==> src/rtl/fnorm32.sv <==
// FP32 add/sub back end: left-normalises the aligned mantissa sum one bit per clock, rounds RNE and packs.
// Optional flush-to-zero of subnormal results when FNORM_FTZ_EN is defined.
module fnorm32 #(
  parameter int MAN_W = 27,
  parameter int EXP_W = 8
) (
  input  logic             clk,
  input  logic             rst,
  input  logic             in_valid,
  output logic             in_ready,
  input  logic             in_sign,
  input  logic [EXP_W-1:0] in_exp,
  input  logic             in_cout,
  input  logic [MAN_W-1:0] in_sum,
  output logic             out_valid,
  input  logic             out_ready,
  output logic [31:0]      res
);

  typedef enum logic [2:0] {IDLE, NORM, ROUND, PACK, OUT} state_t;

  state_t      state;
  logic [26:0] m;
  logic [9:0]  e;
  logic        s;
  logic [23:0] f_r;
  logic [9:0]  e_r;

  logic [9:0]  exp_in;
  logic        up;
  logic [24:0] f25;
  logic [23:0] f_rnd;
  logic [9:0]  e_rnd;
  logic [31:0] packed_res;

  assign in_ready = (state == IDLE) && !rst;

  // Exponent is kept 10 bits wide so the carry and rounding increments past 255 stay visible.
  always_comb begin
    exp_in = (in_exp == '0) ? 10'd1 : {2'b00, in_exp};
    up     = m[2] & (m[1] | m[0] | m[3]);
    f25    = {1'b0, m[26:3]} + {24'b0, up};
    if (f25[24]) begin
      f_rnd = f25[24:1];
      e_rnd = e + 10'd1;
    end else begin
      f_rnd = f25[23:0];
      e_rnd = e;
    end
  end

  // A cleared hidden bit after rounding means the result stays subnormal, so the exponent field is 0.
  always_comb begin
    if (e_r >= 10'd255)
      packed_res = {s, 8'hFF, 23'h0};
    else
      packed_res = {s, (f_r[23] ? e_r[7:0] : 8'h00), f_r[22:0]};
  end

  always_ff @(posedge clk) begin
    if (rst) begin
      state     <= IDLE;
      out_valid <= 1'b0;
      res       <= 32'h0;
      m         <= '0;
      e         <= '0;
      s         <= 1'b0;
      f_r       <= '0;
      e_r       <= '0;
    end else begin
      case (state)
        IDLE: begin
          if (in_valid) begin
            s <= in_sign;
            if (in_exp == 8'hFF) begin
              res       <= {in_sign, 8'hFF, in_sum[25:3]};
              out_valid <= 1'b1;
              state     <= OUT;
            end else begin
              if (in_cout) begin
                m <= {1'b1, in_sum[26:2], in_sum[1] | in_sum[0]};
                e <= exp_in + 10'd1;
              end else begin
                m <= in_sum;
                e <= exp_in;
              end
              state <= NORM;
            end
          end
        end
        NORM: begin
          if (m == '0) begin
            res       <= 32'h0;
            out_valid <= 1'b1;
            state     <= OUT;
          end else if (e == 10'd255) begin
            state <= ROUND;
          end else if (!m[26] && e > 10'd1) begin
            m <= {m[25:0], 1'b0};
            e <= e - 10'd1;
`ifdef FNORM_FTZ_EN
          end else if (!m[26]) begin
            res       <= {s, 31'h0};
            out_valid <= 1'b1;
            state     <= OUT;
`endif
          end else begin
            state <= ROUND;
          end
        end
        ROUND: begin
          f_r   <= f_rnd;
          e_r   <= e_rnd;
          state <= PACK;
        end
        PACK: begin
          res       <= packed_res;
          out_valid <= 1'b1;
          state     <= OUT;
        end
        OUT: begin
          if (out_ready) begin
            out_valid <= 1'b0;
            state     <= IDLE;
          end
        end
        default: state <= IDLE;
      endcase
    end
  end

endmodule

==> config.mk <==
export PLATFORM = asap7
export DESIGN_NAME = fnorm32
export DESIGN_NICKNAME = d
export VERILOG_FILES = /design/src/rtl/fnorm32.sv
export SDC_FILE = /design/constraint.sdc
export NUM_CORES = 1
export LEC_CHECK = 0
export BUFFER_PORTS_ARGS = -buffer_cell BUFx2_ASAP7_75t_R
export CAP_MARGIN = 20
export CELL_PAD_IN_SITES_DETAIL_PLACEMENT = 1
export CELL_PAD_IN_SITES_GLOBAL_PLACEMENT = 2
export CORE_ASPECT_RATIO = 0.7
export CORE_MARGIN = 0.5
export CORE_UTILIZATION = 30
export CORNER = TC
export DETAILED_ROUTE_END_ITERATION = 8
export PLACE_DENSITY_LB_ADDON = 0.15
export SLEW_MARGIN = 10
export SYNTH_ARGS = -nofsm -noshare
export SYNTH_HDL_FRONTEND = slang
export SYNTH_SLANG_ARGS = --single-unit
export TNS_END_PERCENT = 5
==> constraint.sdc <==
# times in ps, capacitances in fF
create_clock -name clk -period 730 [get_ports clk]
set_clock_uncertainty 20 [all_clocks]
set_input_delay 36.5 -clock clk [delete_from_list [all_inputs] [get_ports clk]]
set_output_delay 36.5 -clock clk [all_outputs]
set_load 3 [all_outputs]
==> asap7_excerpts/config.mk <==
# From asap7/config.mk (excerpt)
# The design's config.mk overrides what is set with ?=.
export DONT_USE_CELLS          = *x1p*_ASAP7* *xp*_ASAP7*
export DONT_USE_CELLS          += SDF* ICG*
export IO_PLACER_H             ?= M4
export IO_PLACER_V             ?= M5
export PLACE_DENSITY ?= 0.60
export MIN_ROUTING_LAYER       ?= M2
export MIN_CLK_ROUTING_LAYER   ?= M4
export MAX_ROUTING_LAYER       ?= M7
==> asap7_excerpts/tech.lef <==
# From asap7/lef/asap7_tech_1x_201209.lef (excerpt)
LAYER M2
  TYPE ROUTING ;
  DIRECTION HORIZONTAL ;
  WIDTH 0.018 ;
  PITCH 0.045 0.036 ;
END M2
LAYER M3
  TYPE ROUTING ;
  DIRECTION VERTICAL ;
  PITCH 0.036 ;
  WIDTH 0.018 ;
END M3
LAYER M4
  TYPE ROUTING ;
  DIRECTION HORIZONTAL ;
  PITCH 0.048 ;
  WIDTH 0.024 ;
END M4
LAYER M5
  TYPE ROUTING ;
  DIRECTION VERTICAL ;
  PITCH 0.048 ;
  WIDTH 0.024 ;
END M5
LAYER M6
  TYPE ROUTING ;
  DIRECTION HORIZONTAL ;
  PITCH 0.064 ;
  WIDTH 0.032 ;
END M6
LAYER M7
  TYPE ROUTING ;
  DIRECTION VERTICAL ;
  PITCH 0.064 ;
  WIDTH 0.032 ;
  TYPE ROUTING ;
  DIRECTION VERTICAL ;
END M7
# From asap7/lef/asap7sc7p5t_28_R_1x_220121a.lef (excerpt)
SITE asap7sc7p5t
  CLASS CORE ;
  SIZE 0.054 BY 0.270 ;
END asap7sc7p5t
==> asap7_excerpts/setRC.tcl <==
# From asap7/setRC.tcl (excerpt)
# kohm/um and fF/um, for estimates until the routed wires are extracted.
set_layer_rc -layer M2 -resistance 4.62311E-02 -capacitance 1.84542E-01
set_layer_rc -layer M3 -resistance 3.63251E-02 -capacitance 1.53955E-01
set_layer_rc -layer M4 -resistance 2.03083E-02 -capacitance 1.89434E-01
set_layer_rc -layer M5 -resistance 1.93005E-02 -capacitance 1.71593E-01
set_layer_rc -layer M6 -resistance 1.18619E-02 -capacitance 1.76146E-01
set_layer_rc -layer M7 -resistance 1.25311E-02 -capacitance 1.47030E-01
set_wire_rc -signal -resistance 3.23151E-02 -capacitance 1.73323E-01
set_wire_rc -clock -resistance 5.13971E-02 -capacitance 1.44549E-01
==> asap7_excerpts/cells.lib <==
/* An excerpt, not the whole library; the values are those that the flow read. It holds, for a
   selection of cell families, the type with the most total area after synthesis (run 1). Some cells
   of the worst setup path after synthesis (run 1) are included. Delay tables are given for some
   arcs of that path, cut to the rows and columns near its slews and loads. Where several tables fit
   an arc's edges, the slowest sets its delay; tables that set no delay on this path are left out.
   The other tables are samples, cut to their first index points. Units and nominal conditions, the
   same in each file, are given once. Everything else is left out. */
/* asap7/lib/NLDM/asap7sc7p5t_AO_RVT_TT_nldm_211120.lib.gz */
library (asap7sc7p5t_AO_RVT_TT_nldm_211120) {
  delay_model : table_lookup;
  capacitive_load_unit (1,ff);
  leakage_power_unit : "1pW";
  time_unit : "1ps";
  voltage_unit : "1V";
  nom_temperature : 25;
  nom_voltage : 0.7;
  operating_conditions (PVT_0P7V_25C) {
    process : 1;
    temperature : 25;
    voltage : 0.7;
  }
  power_lut_template (power_template_7x7_x1) {
    variable_1 : input_transition_time;
    variable_2 : total_output_net_capacitance;
  }
  cell (AOI211x1_ASAP7_75t_R) {
    area : 0.17496;
    leakage_power () {
      value : 89.8689;
    }
    pin (Y) {
      direction : output;
      function : "(!A1 * !B * !C) + (!A2 * !B * !C)";
      max_capacitance : 46.08;
      internal_power () {
        related_pin : "C";
        when : "(!A1 * !A2 * !B)";
        rise_power (power_template_7x7_x1) {
          index_1 ("5, 10");
          index_2 ("0.72, 1.44");
          values ( \
            "0.226065, 0.229032", \
            "0.220536, 0.223399" \
          );
        }
      }
    }
    pin (A1) {
      direction : input;
      capacitance : 0.821352;
    }
    pin (A2) {
      direction : input;
      capacitance : 0.905058;
    }
    pin (B) {
      direction : input;
      capacitance : 0.880672;
    }
    pin (C) {
      direction : input;
      capacitance : 0.96419;
    }
  }
}
/* asap7/lib/NLDM/asap7sc7p5t_INVBUF_RVT_TT_nldm_220122.lib.gz */
library (asap7sc7p5t_INVBUF_RVT_TT_nldm_211120) {
  lu_table_template (delay_template_7x7_x1) {
    variable_1 : input_net_transition;
    variable_2 : total_output_net_capacitance;
  }
  cell (BUFx2_ASAP7_75t_R) {
    area : 0.0729;
    leakage_power () {
      value : 136.426;
    }
    pin (Y) {
      direction : output;
      function : "A";
      max_capacitance : 92.16;
    }
    pin (A) {
      direction : input;
      capacitance : 0.534279;
    }
  }
  cell (BUFx6f_ASAP7_75t_R) {
    area : 0.1458;
    pin (Y) {
      direction : output;
      function : "A";
      max_capacitance : 184.32;
      timing () {
        related_pin : "A";
        timing_sense : positive_unate;
        timing_type : combinational;
        cell_fall (delay_template_7x7_x1) {
          index_1 ("5, 10, 20");
          index_2 ("2.88, 5.76");
          values ( \
            "15.8558, 18.1043", \
            "17.6858, 19.9362", \
            "21.2604, 23.4789" \
          );
        }
      }
    }
    pin (A) {
      direction : input;
      capacitance : 1.20287;
    }
  }
}
/* asap7/lib/NLDM/asap7sc7p5t_OA_RVT_TT_nldm_211120.lib.gz */
library (asap7sc7p5t_OA_RVT_TT_nldm_211120) {
  lu_table_template (delay_template_7x7_x1) {
    variable_1 : input_net_transition;
    variable_2 : total_output_net_capacitance;
  }
  cell (OA211x2_ASAP7_75t_R) {
    area : 0.11664;
    leakage_power () {
      value : 158.446;
    }
    pin (Y) {
      direction : output;
      function : "(A1 * B * C) + (A2 * B * C)";
      max_capacitance : 92.16;
      timing () {
        related_pin : "A2";
        timing_sense : positive_unate;
        timing_type : combinational;
        cell_rise (delay_template_7x7_x1) {
          index_1 ("5, 10");
          index_2 ("1.44, 2.88");
          values ( \
            "25.6202, 29.7488", \
            "26.9436, 31.0814" \
          );
        }
      }
    }
    pin (A1) {
      direction : input;
      capacitance : 0.488092;
    }
    pin (A2) {
      direction : input;
      capacitance : 0.516908;
    }
    pin (B) {
      direction : input;
      capacitance : 0.393812;
    }
    pin (C) {
      direction : input;
      capacitance : 0.404454;
    }
  }
}
/* asap7/lib/NLDM/asap7sc7p5t_SEQ_RVT_TT_nldm_220123.lib */
library (asap7sc7p5t_SEQ_RVT_TT_nldm_220123) {
  lu_table_template (delay_template_7x7) {
    variable_1 : input_net_transition;
    variable_2 : total_output_net_capacitance;
  }
  power_lut_template (passive_power_template_7x1) {
    variable_1 : input_transition_time;
  }
  cell (DFFHQNx1_ASAP7_75t_R) {
    area : 0.2916;
    leakage_power () {
      value : 229.737;
    }
    pin (QN) {
      direction : output;
      function : "IQN";
      max_capacitance : 46.08;
      timing () {
        related_pin : "CLK";
        timing_sense : non_unate;
        timing_type : rising_edge;
        cell_fall (delay_template_7x7) {
          index_1 ("5, 10, 20");
          index_2 ("2.88, 5.76, 11.52");
          values ( \
            "58.9449, 71.3712, 92.0028", \
            "60.6831, 73.1098, 93.7363", \
            "63.9543, 76.3841, 97.0178" \
          );
        }
      }
    }
    pin (CLK) {
      direction : input;
      capacitance : 0.474736;
      internal_power () {
        when : "(!D * !QN)";
        fall_power (passive_power_template_7x1) {
          index_1 ("5, 10, 20");
          values ( \
            "0.573837, 0.570405, 0.564506" \
          );
        }
      }
    }
    pin (D) {
      direction : input;
      capacitance : 0.558822;
    }
    ff (IQN,IQNN) {
      clocked_on : "CLK";
      next_state : "!D";
    }
  }
}
/* asap7/lib/NLDM/asap7sc7p5t_SIMPLE_RVT_TT_nldm_211120.lib.gz */
library (asap7sc7p5t_SIMPLE_RVT_TT_nldm_211120) {
  lu_table_template (delay_template_7x7_x1) {
    variable_1 : input_net_transition;
    variable_2 : total_output_net_capacitance;
  }
  cell (OR3x2_ASAP7_75t_R) {
    area : 0.10206;
    pin (Y) {
      direction : output;
      function : "(A) + (B) + (C)";
      max_capacitance : 92.16;
      timing () {
        related_pin : "B";
        timing_sense : positive_unate;
        timing_type : combinational;
        cell_fall (delay_template_7x7_x1) {
          index_1 ("20, 40, 80");
          index_2 ("2.88, 5.76");
          values ( \
            "41.9452, 48.5763", \
            "46.7935, 53.415", \
            "55.0868, 61.9103" \
          );
        }
      }
    }
    pin (A) {
      direction : input;
      capacitance : 0.59146;
    }
    pin (B) {
      direction : input;
      capacitance : 0.551112;
    }
    pin (C) {
      direction : input;
      capacitance : 0.58047;
    }
  }
  cell (OR4x1_ASAP7_75t_R) {
    area : 0.10206;
    pin (Y) {
      direction : output;
      function : "(A) + (B) + (C) + (D)";
      max_capacitance : 46.08;
      timing () {
        related_pin : "C";
        timing_sense : positive_unate;
        timing_type : combinational;
        cell_fall (delay_template_7x7_x1) {
          index_1 ("20, 40");
          index_2 ("0.72, 1.44, 2.88");
          values ( \
            "39.0437, 43.1296, 49.7185", \
            "42.902, 46.9748, 53.553" \
          );
        }
      }
    }
    pin (A) {
      direction : input;
      capacitance : 0.596175;
    }
    pin (B) {
      direction : input;
      capacitance : 0.551855;
    }
    pin (C) {
      direction : input;
      capacitance : 0.547777;
    }
    pin (D) {
      direction : input;
      capacitance : 0.567232;
    }
  }
  cell (XOR2x2_ASAP7_75t_R) {
    area : 0.16038;
    pin (Y) {
      direction : output;
      function : "(A * !B) + (!A * B)";
      max_capacitance : 92.16;
      timing () {
        related_pin : "B";
        timing_sense : negative_unate;
        timing_type : combinational;
        when : "A";
        cell_rise (delay_template_7x7_x1) {
          index_1 ("20, 40, 80");
          index_2 ("1.44, 2.88, 5.76");
          values ( \
            "37.7394, 41.5295, 48.0387", \
            "43.6157, 47.4716, 53.9766", \
            "52.0016, 55.7896, 62.2897" \
          );
        }
      }
    }
    pin (A) {
      direction : input;
      capacitance : 0.920837;
    }
    pin (B) {
      direction : input;
      capacitance : 0.972031;
    }
  }
}
The excerpt's cells in the synthesized netlist (run 1)
Instances and area
  DFFHQNx1: number 108, area 31.493 um2
  AOI211x1: number 55, area 9.623 um2
  OA211x2: number 65, area 7.582 um2
  BUFx2: number 72, area 5.249 um2
  XOR2x2: number 12, area 1.925 um2
  OR4x1: number 9, area 0.919 um2
  BUFx6f: number 2, area 0.292 um2
  OR3x2: number 1, area 0.102 um2
  other types (26): number 442, area 39.322 um2
  all cells: number 766, area 96.505 um2

Worst setup path after synthesis (run 1), arc by arc
OpenSTA, ideal clock, no wires.
Launch
  kind: reg2reg
  clock arrival at the launching flip-flop: 0.0 ps
Arc by arc
  DFFHQNx1: timing arc CLK -> QN, edges rise -> fall, slew at the input 0.0 ps, load 3.85 fF, cell delay 61.4 ps, output arrival 61.4 ps
  OR5x1: timing arc D -> Y, edges fall -> fall, slew at the input 41.1 ps, load 3.64 fF, cell delay 66.5 ps, output arrival 127.9 ps
  OR3x2: timing arc B -> Y, edges fall -> fall, slew at the input 36.6 ps, load 5.14 fF, cell delay 51.2 ps, output arrival 179.1 ps
  OR4x1: timing arc C -> Y, edges fall -> fall, slew at the input 27.2 ps, load 1.20 fF, cell delay 43.2 ps, output arrival 222.2 ps
  BUFx6f: timing arc A -> Y, edges fall -> fall, slew at the input 17.8 ps, load 5.33 fF, cell delay 22.4 ps, output arrival 244.6 ps
  OR5x1: timing arc D -> Y, edges fall -> fall, slew at the input 10.9 ps, load 1.47 fF, cell delay 50.7 ps, output arrival 295.3 ps
  XOR2x2: timing arc B -> Y, edges fall -> rise, slew at the input 21.9 ps, load 0.52 fF, cell delay 35.9 ps, output arrival 331.1 ps
  OA211x2: timing arc A2 -> Y, edges rise -> rise, slew at the input 9.1 ps, load 0.56 fF, cell delay 24.2 ps, output arrival 355.3 ps
At the end point
  arrival: 355.3 ps
  data required time: 689.9 ps
  path slack: 334.6 ps

==> flow_summary_export.csv, run 1 <==
group,metric,value,unit
sta,slew_headroom,0.252,
global_routing,overflow,0,
cts,clock_latency,60,ps
pwr,seq_power_share,0.354,
pwr,p_int,0.544,mW
critical_path,path_buf_inv,2,
detailed_routing,drt_iter0_drc,176,
global_routing,grt.total_usage,0.0843,
pwr,switching_power,0.384,mW
sta,rsz0062_at_grt,"false",
pwr,netSwitchingFraction,0.414,
placed_design,dp_cells,888,
logic_synthesis,ys_seq_area_frac,0.326,
sta,whs,3.86,ps
sta,fin_crit,539,ps
placed_design,place.gp.congestion,0.542,
critical_path,r2r_end,"m[23]",
global_routing,grt_pass1_wl,3810,um
finish,finalNonFillerCells,907,
logic_synthesis,syn_area_per_cell,0.126,um^2
detailed_routing,wl_per_cell,2.77,um
critical_path,regToRegStartpoint,"m[24]",
finish,utilization,0.326,
cts,cts_tree,"done",
cts,path_clk_slew,24,ps
sta,setup_viol,0,
critical_path,end_kind,"flip-flop",
finish,diodes,0,
cts,cts_resized,0,
run_status,status,"complete, no violations",
finish,area_delta_synth_final,7.43,%
cts,cts_setup_buffers,0,
placed_design,postPlaceCellArea,101,um^2
logic_synthesis,yosysMostFrequentCell,"DFFHQNx1",
finish,design_area,104,um^2
cts,cts.sink_count,108,
cts,hold_buffers,3,
critical_path,crit_arrival,567,ps
logic_synthesis,synth_warnings,1,
sta,final_hold_viol_count,0,
placed_design,hpwlAfterDp,1710,um
critical_path,crit_cells,8,
detailed_routing,viasPerCell,7.97,
critical_path,slowest_delay,89,ps
job,maxCapViolations,0,
cts,cts_buffers,9,
detailed_routing,ant_nets,0,
detailed_routing,drc,0,
logic_synthesis,ys_ff_latch,108,
pwr,pwr-share-comb,0.506,
floorplan,ios,75,
critical_path,r2r_slack,191,ps
placed_design,pre_cts_ws,207,ps
logic_synthesis,synth_cell_type_count,34,
global_routing,grt_pass1_vias,6907,
sta,fmax,1860,MHz
global_routing,grt_max_degree,51,
cts,cts_buffer_depth,2,
logic_synthesis,synth_nets,807,
critical_path,crit_family,"simple AND/OR/NAND/NOR gates",
critical_path,worstSetupEndpoint,"m[23]",
logic_synthesis,synth.top_cell.area_share,0.326,
detailed_routing,route.final.wire_length,2510,um
pwr,power.density,8960,nW/um^2
floorplan,dieArea,359,um^2
floorplan,initial_core_util,0.304,
critical_path,crit_fanout,38,
sta,fin_tns_setup,0,ps
logic_synthesis,ys.flop_type,"DFFHQNx1",
pwr,vdd_drop_max,1.87,mV
cts,htreeDepth,3,
logic_synthesis,synth_area_leader_cell,"DFFHQNx1",
critical_path,cp.required,758,ps
critical_path,crit_type,"flip-flop to flip-flop",
floorplan,dieWidth,22.4,um
finish,finalNetCount,833,
critical_path,slowest_stage,"DFFHQNx1",
logic_synthesis,synthCells,766,
cts,root_buffer,"BUFx8",
floorplan,fp-row-count,55,
logic_synthesis,synth.top_cells.by_count,"DFFHQNx1 (108), INVx1 (85), BUFx2 (72), OA211x2 (65), AO21x1 (60)",
finish,layout-drive-gt1-share,0.317,
critical_path,rr_worst_depth,8,
pwr,leakage,82.3,nW
logic_synthesis,netlist_area,96.5,um^2
sta,drv_slew,0,
logic_synthesis,synthTopCellsByArea,"DFFHQNx1 (33%), AOI211x1 (10%), OA211x2 (7.9%)",
logic_synthesis,async_flop_share,0,
critical_path,crit_chain,"AND4x1 -> AND5x1 -> AND4x1 -> OAI21x1 -> BUFx3 -> NAND2x1 -> BUFx3 -> AOI211x1",
floorplan,core,318,um^2
floorplan,die_h,16.0,um
placed_design,portBuffers,74,
critical_path,cp-start-kind,"flip-flop",
pwr,power_frac_clock,0.140,
pwr,finalPower,0.929,mW
sta,setup_ws,191,ps
detailed_routing,drt_first_pass_iters,4,
min_path,hp-class,"primary input to flip-flop",
detailed_routing,vias,7229,
critical_path,setup.worst_path.start,"m[24]",
sta,post-route-period-util,0.738,
sta,tightest_slew,239,ps
[cells by family after synthesis]
group / share of synthesized area
compound gates: 0.335
simple gates: 0.203
buf+inv: 0.0959
flops: 0.326
xor+xnor: 0.0399
[worst min-delay path by stage]
stage	start	end	slack [ps]	cells past startpoint
floorplan	in_sign	s	36	1
global placement	res[14]	res[14]	38	1
detailed placement	res[12]	res[12]	38	1
CTS	out_ready	state[0]	0.4	4
global route	out_ready	state[0]	2	4
finish	out_ready	state[0]	4	4
[power by group through the flow]
stage	registers, mW	logic (mW)	clock network (mW)
after floorplan	0.307	0.433	0
after global placement	0.336	0.468	0
after detailed placement	0.337	0.471	0
after CTS	0.329	0.473	0.133
after global routing	0.333	0.496	0.137
final	0.329	0.470	0.130
[routing by layer]
metal  vias to the layer above  wire (um)  track usage
M3                         271       1110        0.154
M2                        4120       1260        0.226
M5                           0         34       0.0134
M6                           0          0            0
M1                        2786          -            -
M4                          52        108       0.0186
M7                           -          0            0
[flip-flops by register name (all words and copies together) (netlist names)]
register   flops
f_r           24
m             27
out_valid      1
state          3
s              1
e             10
res           32
e_r           10
[layout make-up]
cell class / count / area [um^2]
Clock buffer: 11 / 2.13
Inverter: 85 / 3.73
Clock inverter: 5 / 0.685
Tap cell: 110 / 3.21
Sequential cell: 108 / 31.5
Fill cell: 1767 / 214
Multi-Input combinational cell: 499 / 55.8
Timing Repair Buffer: 89 / 6.68
[worst min-delay path, stage by stage]
cell	delay (ps)
BUFx2	16
INVx1	7
OA211x2	26
AOI211x1	10
[cell usage in the layout, fill, tap and decap left out, types with 2 or more instances in the layout]
master    count
AOI211x1     55
AND2x2       18
NAND2x1      45
BUFx2        76
INVx3         2
DFFHQNx1    108
NAND3x1       2
BUFx3        13
XNOR2x2      12
OR3x1        24
AND4x1       10
AO21x1       60
OR4x1         9
AO32x1       24
OA211x2      65
OA21x2       20
OR5x1         6
AND3x1       42
OAI21x1      24
NOR3x1        4
AND5x1        6
NOR2x1       28
XOR2x2       12
OR2x2        15
BUFx8         9
AO221x1       2
AOI21x1       8
INVx1        84
Power figures use the tool's default switching activity.
==> run 2, diff against run 1 <==
- clock period: 730 -> 548 ps (I/O delays scaled with it)
==> run 2 against run 1 <==
  * Register-to-register slack lost 75 ps
  * Via count increased by 2.2%
  * First-iteration DRC count is 21% higher
  * Cell area up 1.7%
  * Highest routed layer unchanged
==> flow_summary_export.csv, run 2 (same netlist as run 1, synthesis figures left out) <==
group,metric,value,unit
detailed_routing,ant_nets,0,
global_routing,grt.total_usage,0.0855,
placed_design,pre_cts_ws,123,ps
cts,cts_buffer_depth,2,
sta,setup_ws,116,ps
critical_path,cp-start-kind,"flip-flop",
finish,reg.largest.list,"res (32), m (27), f_r (24)",
critical_path,r2r_slack,116,ps
pwr,vdd_drop_max,3.85,mV
finish,largest_register_ffs,32,
sta,setup_viol,0,
detailed_routing,route.final.wire_length,2530,um
critical_path,end_kind,"flip-flop",
run_status,status,"complete, no violations",
placed_design,postPlaceCellArea,101,um^2
cts,root_buffer,"BUFx8",
global_routing,grt_max_degree,91,
sta,post-route-period-util,0.789,
floorplan,fp-row-count,55,
floorplan,initial_core_util,0.304,
sta,slew_headroom,0.232,
critical_path,crit_fanout,23,
sta,whs,6.42,ps
cts,cts_buffers,9,
floorplan,core,318,um^2
finish,finalNetCount,841,
cts,cts.sink_count,108,
sta,fin_tns_setup,0,ps
floorplan,ios,75,
detailed_routing,drc,0,
pwr,finalPower,1.29,mW
finish,fillerInstances,1783,
placed_design,place.gp.congestion,0.553,
sta,rsz0062_at_grt,"false",
global_routing,grt_pass1_vias,7078,
floorplan,dieArea,359,um^2
finish,design_area,105,um^2
job,maxCapViolations,0,
detailed_routing,vias,7389,
placed_design,portBuffers,74,
detailed_routing,viasPerCell,8.08,
detailed_routing,drt_first_pass_iters,4,
detailed_routing,wl_per_cell,2.77,um
floorplan,die_h,16.0,um
finish,layout-drive-gt1-share,0.324,
finish,diodes,0,
finish,utilization,0.332,
placed_design,dp_cells,893,
cts,cts_tree,"done",
sta,drv_slew,0,
min_path,hp-class,"primary input to flip-flop",
finish,top_register,"res",
floorplan,dieWidth,22.4,um
min_path,min_to,"m[0]",
finish,final_common_cell,"DFFHQNx1",
placed_design,hpwlAfterDp,1740,um
sta,final_hold_viol_count,0,
finish,area_delta_synth_final,9.29,%
cts,clock_latency,58,ps
sta,fmax,2310,MHz
cts,path_clk_slew,22,ps
global_routing,grt_pass1_wl,3880,um
global_routing,overflow,0,
cts,htreeDepth,3,
pwr,power.density,12300,nW/um^2
pwr,leakage,85.1,nW
finish,layout_common_cells,"DFFHQNx1 (108), INVx1 (84), BUFx2 (80)",
sta,tightest_slew,246,ps
critical_path,rr_worst_depth,7,
critical_path,regToRegStartpoint,"m[24]",
critical_path,crit_arrival,461,ps
finish,finalNonFillerCells,915,
critical_path,cp.required,577,ps
min_path,hold_depth,5,
critical_path,r2r_end,"m[15]",
min_path,min-delay-start,"in_sum[1]",
critical_path,crit_type,"flip-flop to flip-flop",
detailed_routing,drt_iter0_drc,213,
sta,fin_crit,432,ps
-- run 2: power breakdown --
| group | internal, mW | switching, mW |
|---|---|---|
| Clock | 0.133 | 0.0903 |
| Combinational | 0.296 | 0.339 |
| Sequential | 0.353 | 0.0831 |
| Total | 0.782 | 0.512 |
-- run 2: layer usage --
metal  vias up  wire, um  global-route usage
M6           0         0                   0
M4          56       166              0.0221
M3         348      1090               0.151
M5           0        51              0.0162
M7           -         0                   0
M1        2802         -                   -
M2        4183      1220               0.230
-- run 2: timing repair --
item                                   4_1_cts  5_1_grt
endpoints found under the hold margin        4        0
resized for setup                            0        0
setup buffers                                0        0
hold buffers                                 6        0
setup endpoints to repair                    0        0
-- run 2: layout make-up --
cell class | count | area [um^2] | area share
clock buffer | 14 | 3.40 | 0.0322
clock inverter | 2 | 0.437 | 0.00415
inverter | 85 | 3.73 | 0.0354
multi-input combinational | 499 | 55.8 | 0.529
sequential | 108 | 31.5 | 0.299
tap | 110 | 3.21 | 0.0304
timing repair buffer | 97 | 7.45 | 0.0706
-- run 2: worst max path at each step --
| stage | to | from | slack (ps) |
|---|---|---|---|
| 4_1_cts | e_r[6] | m[2] | 121 |
| 2_1_floorplan | e_r[9] | m[5] | 153 |
| 3_5_place_dp | e_r[9] | m[2] | 123 |
| 3_3_place_gp | e_r[9] | m[2] | 130 |
| 6_report | m[15] | m[24] | 116 |
| 5_1_grt | m[22] | m[24] | 101 |
-- run 2: critical path, cell delays in order, from the launching register on --
cell and delay [ps]:
DFFHQNx1 87, AND4x1 41, AND5x1 44, AND4x1 55, OAI21x1 20, NAND2x1 58, BUFx6f 44, AOI211x1 34
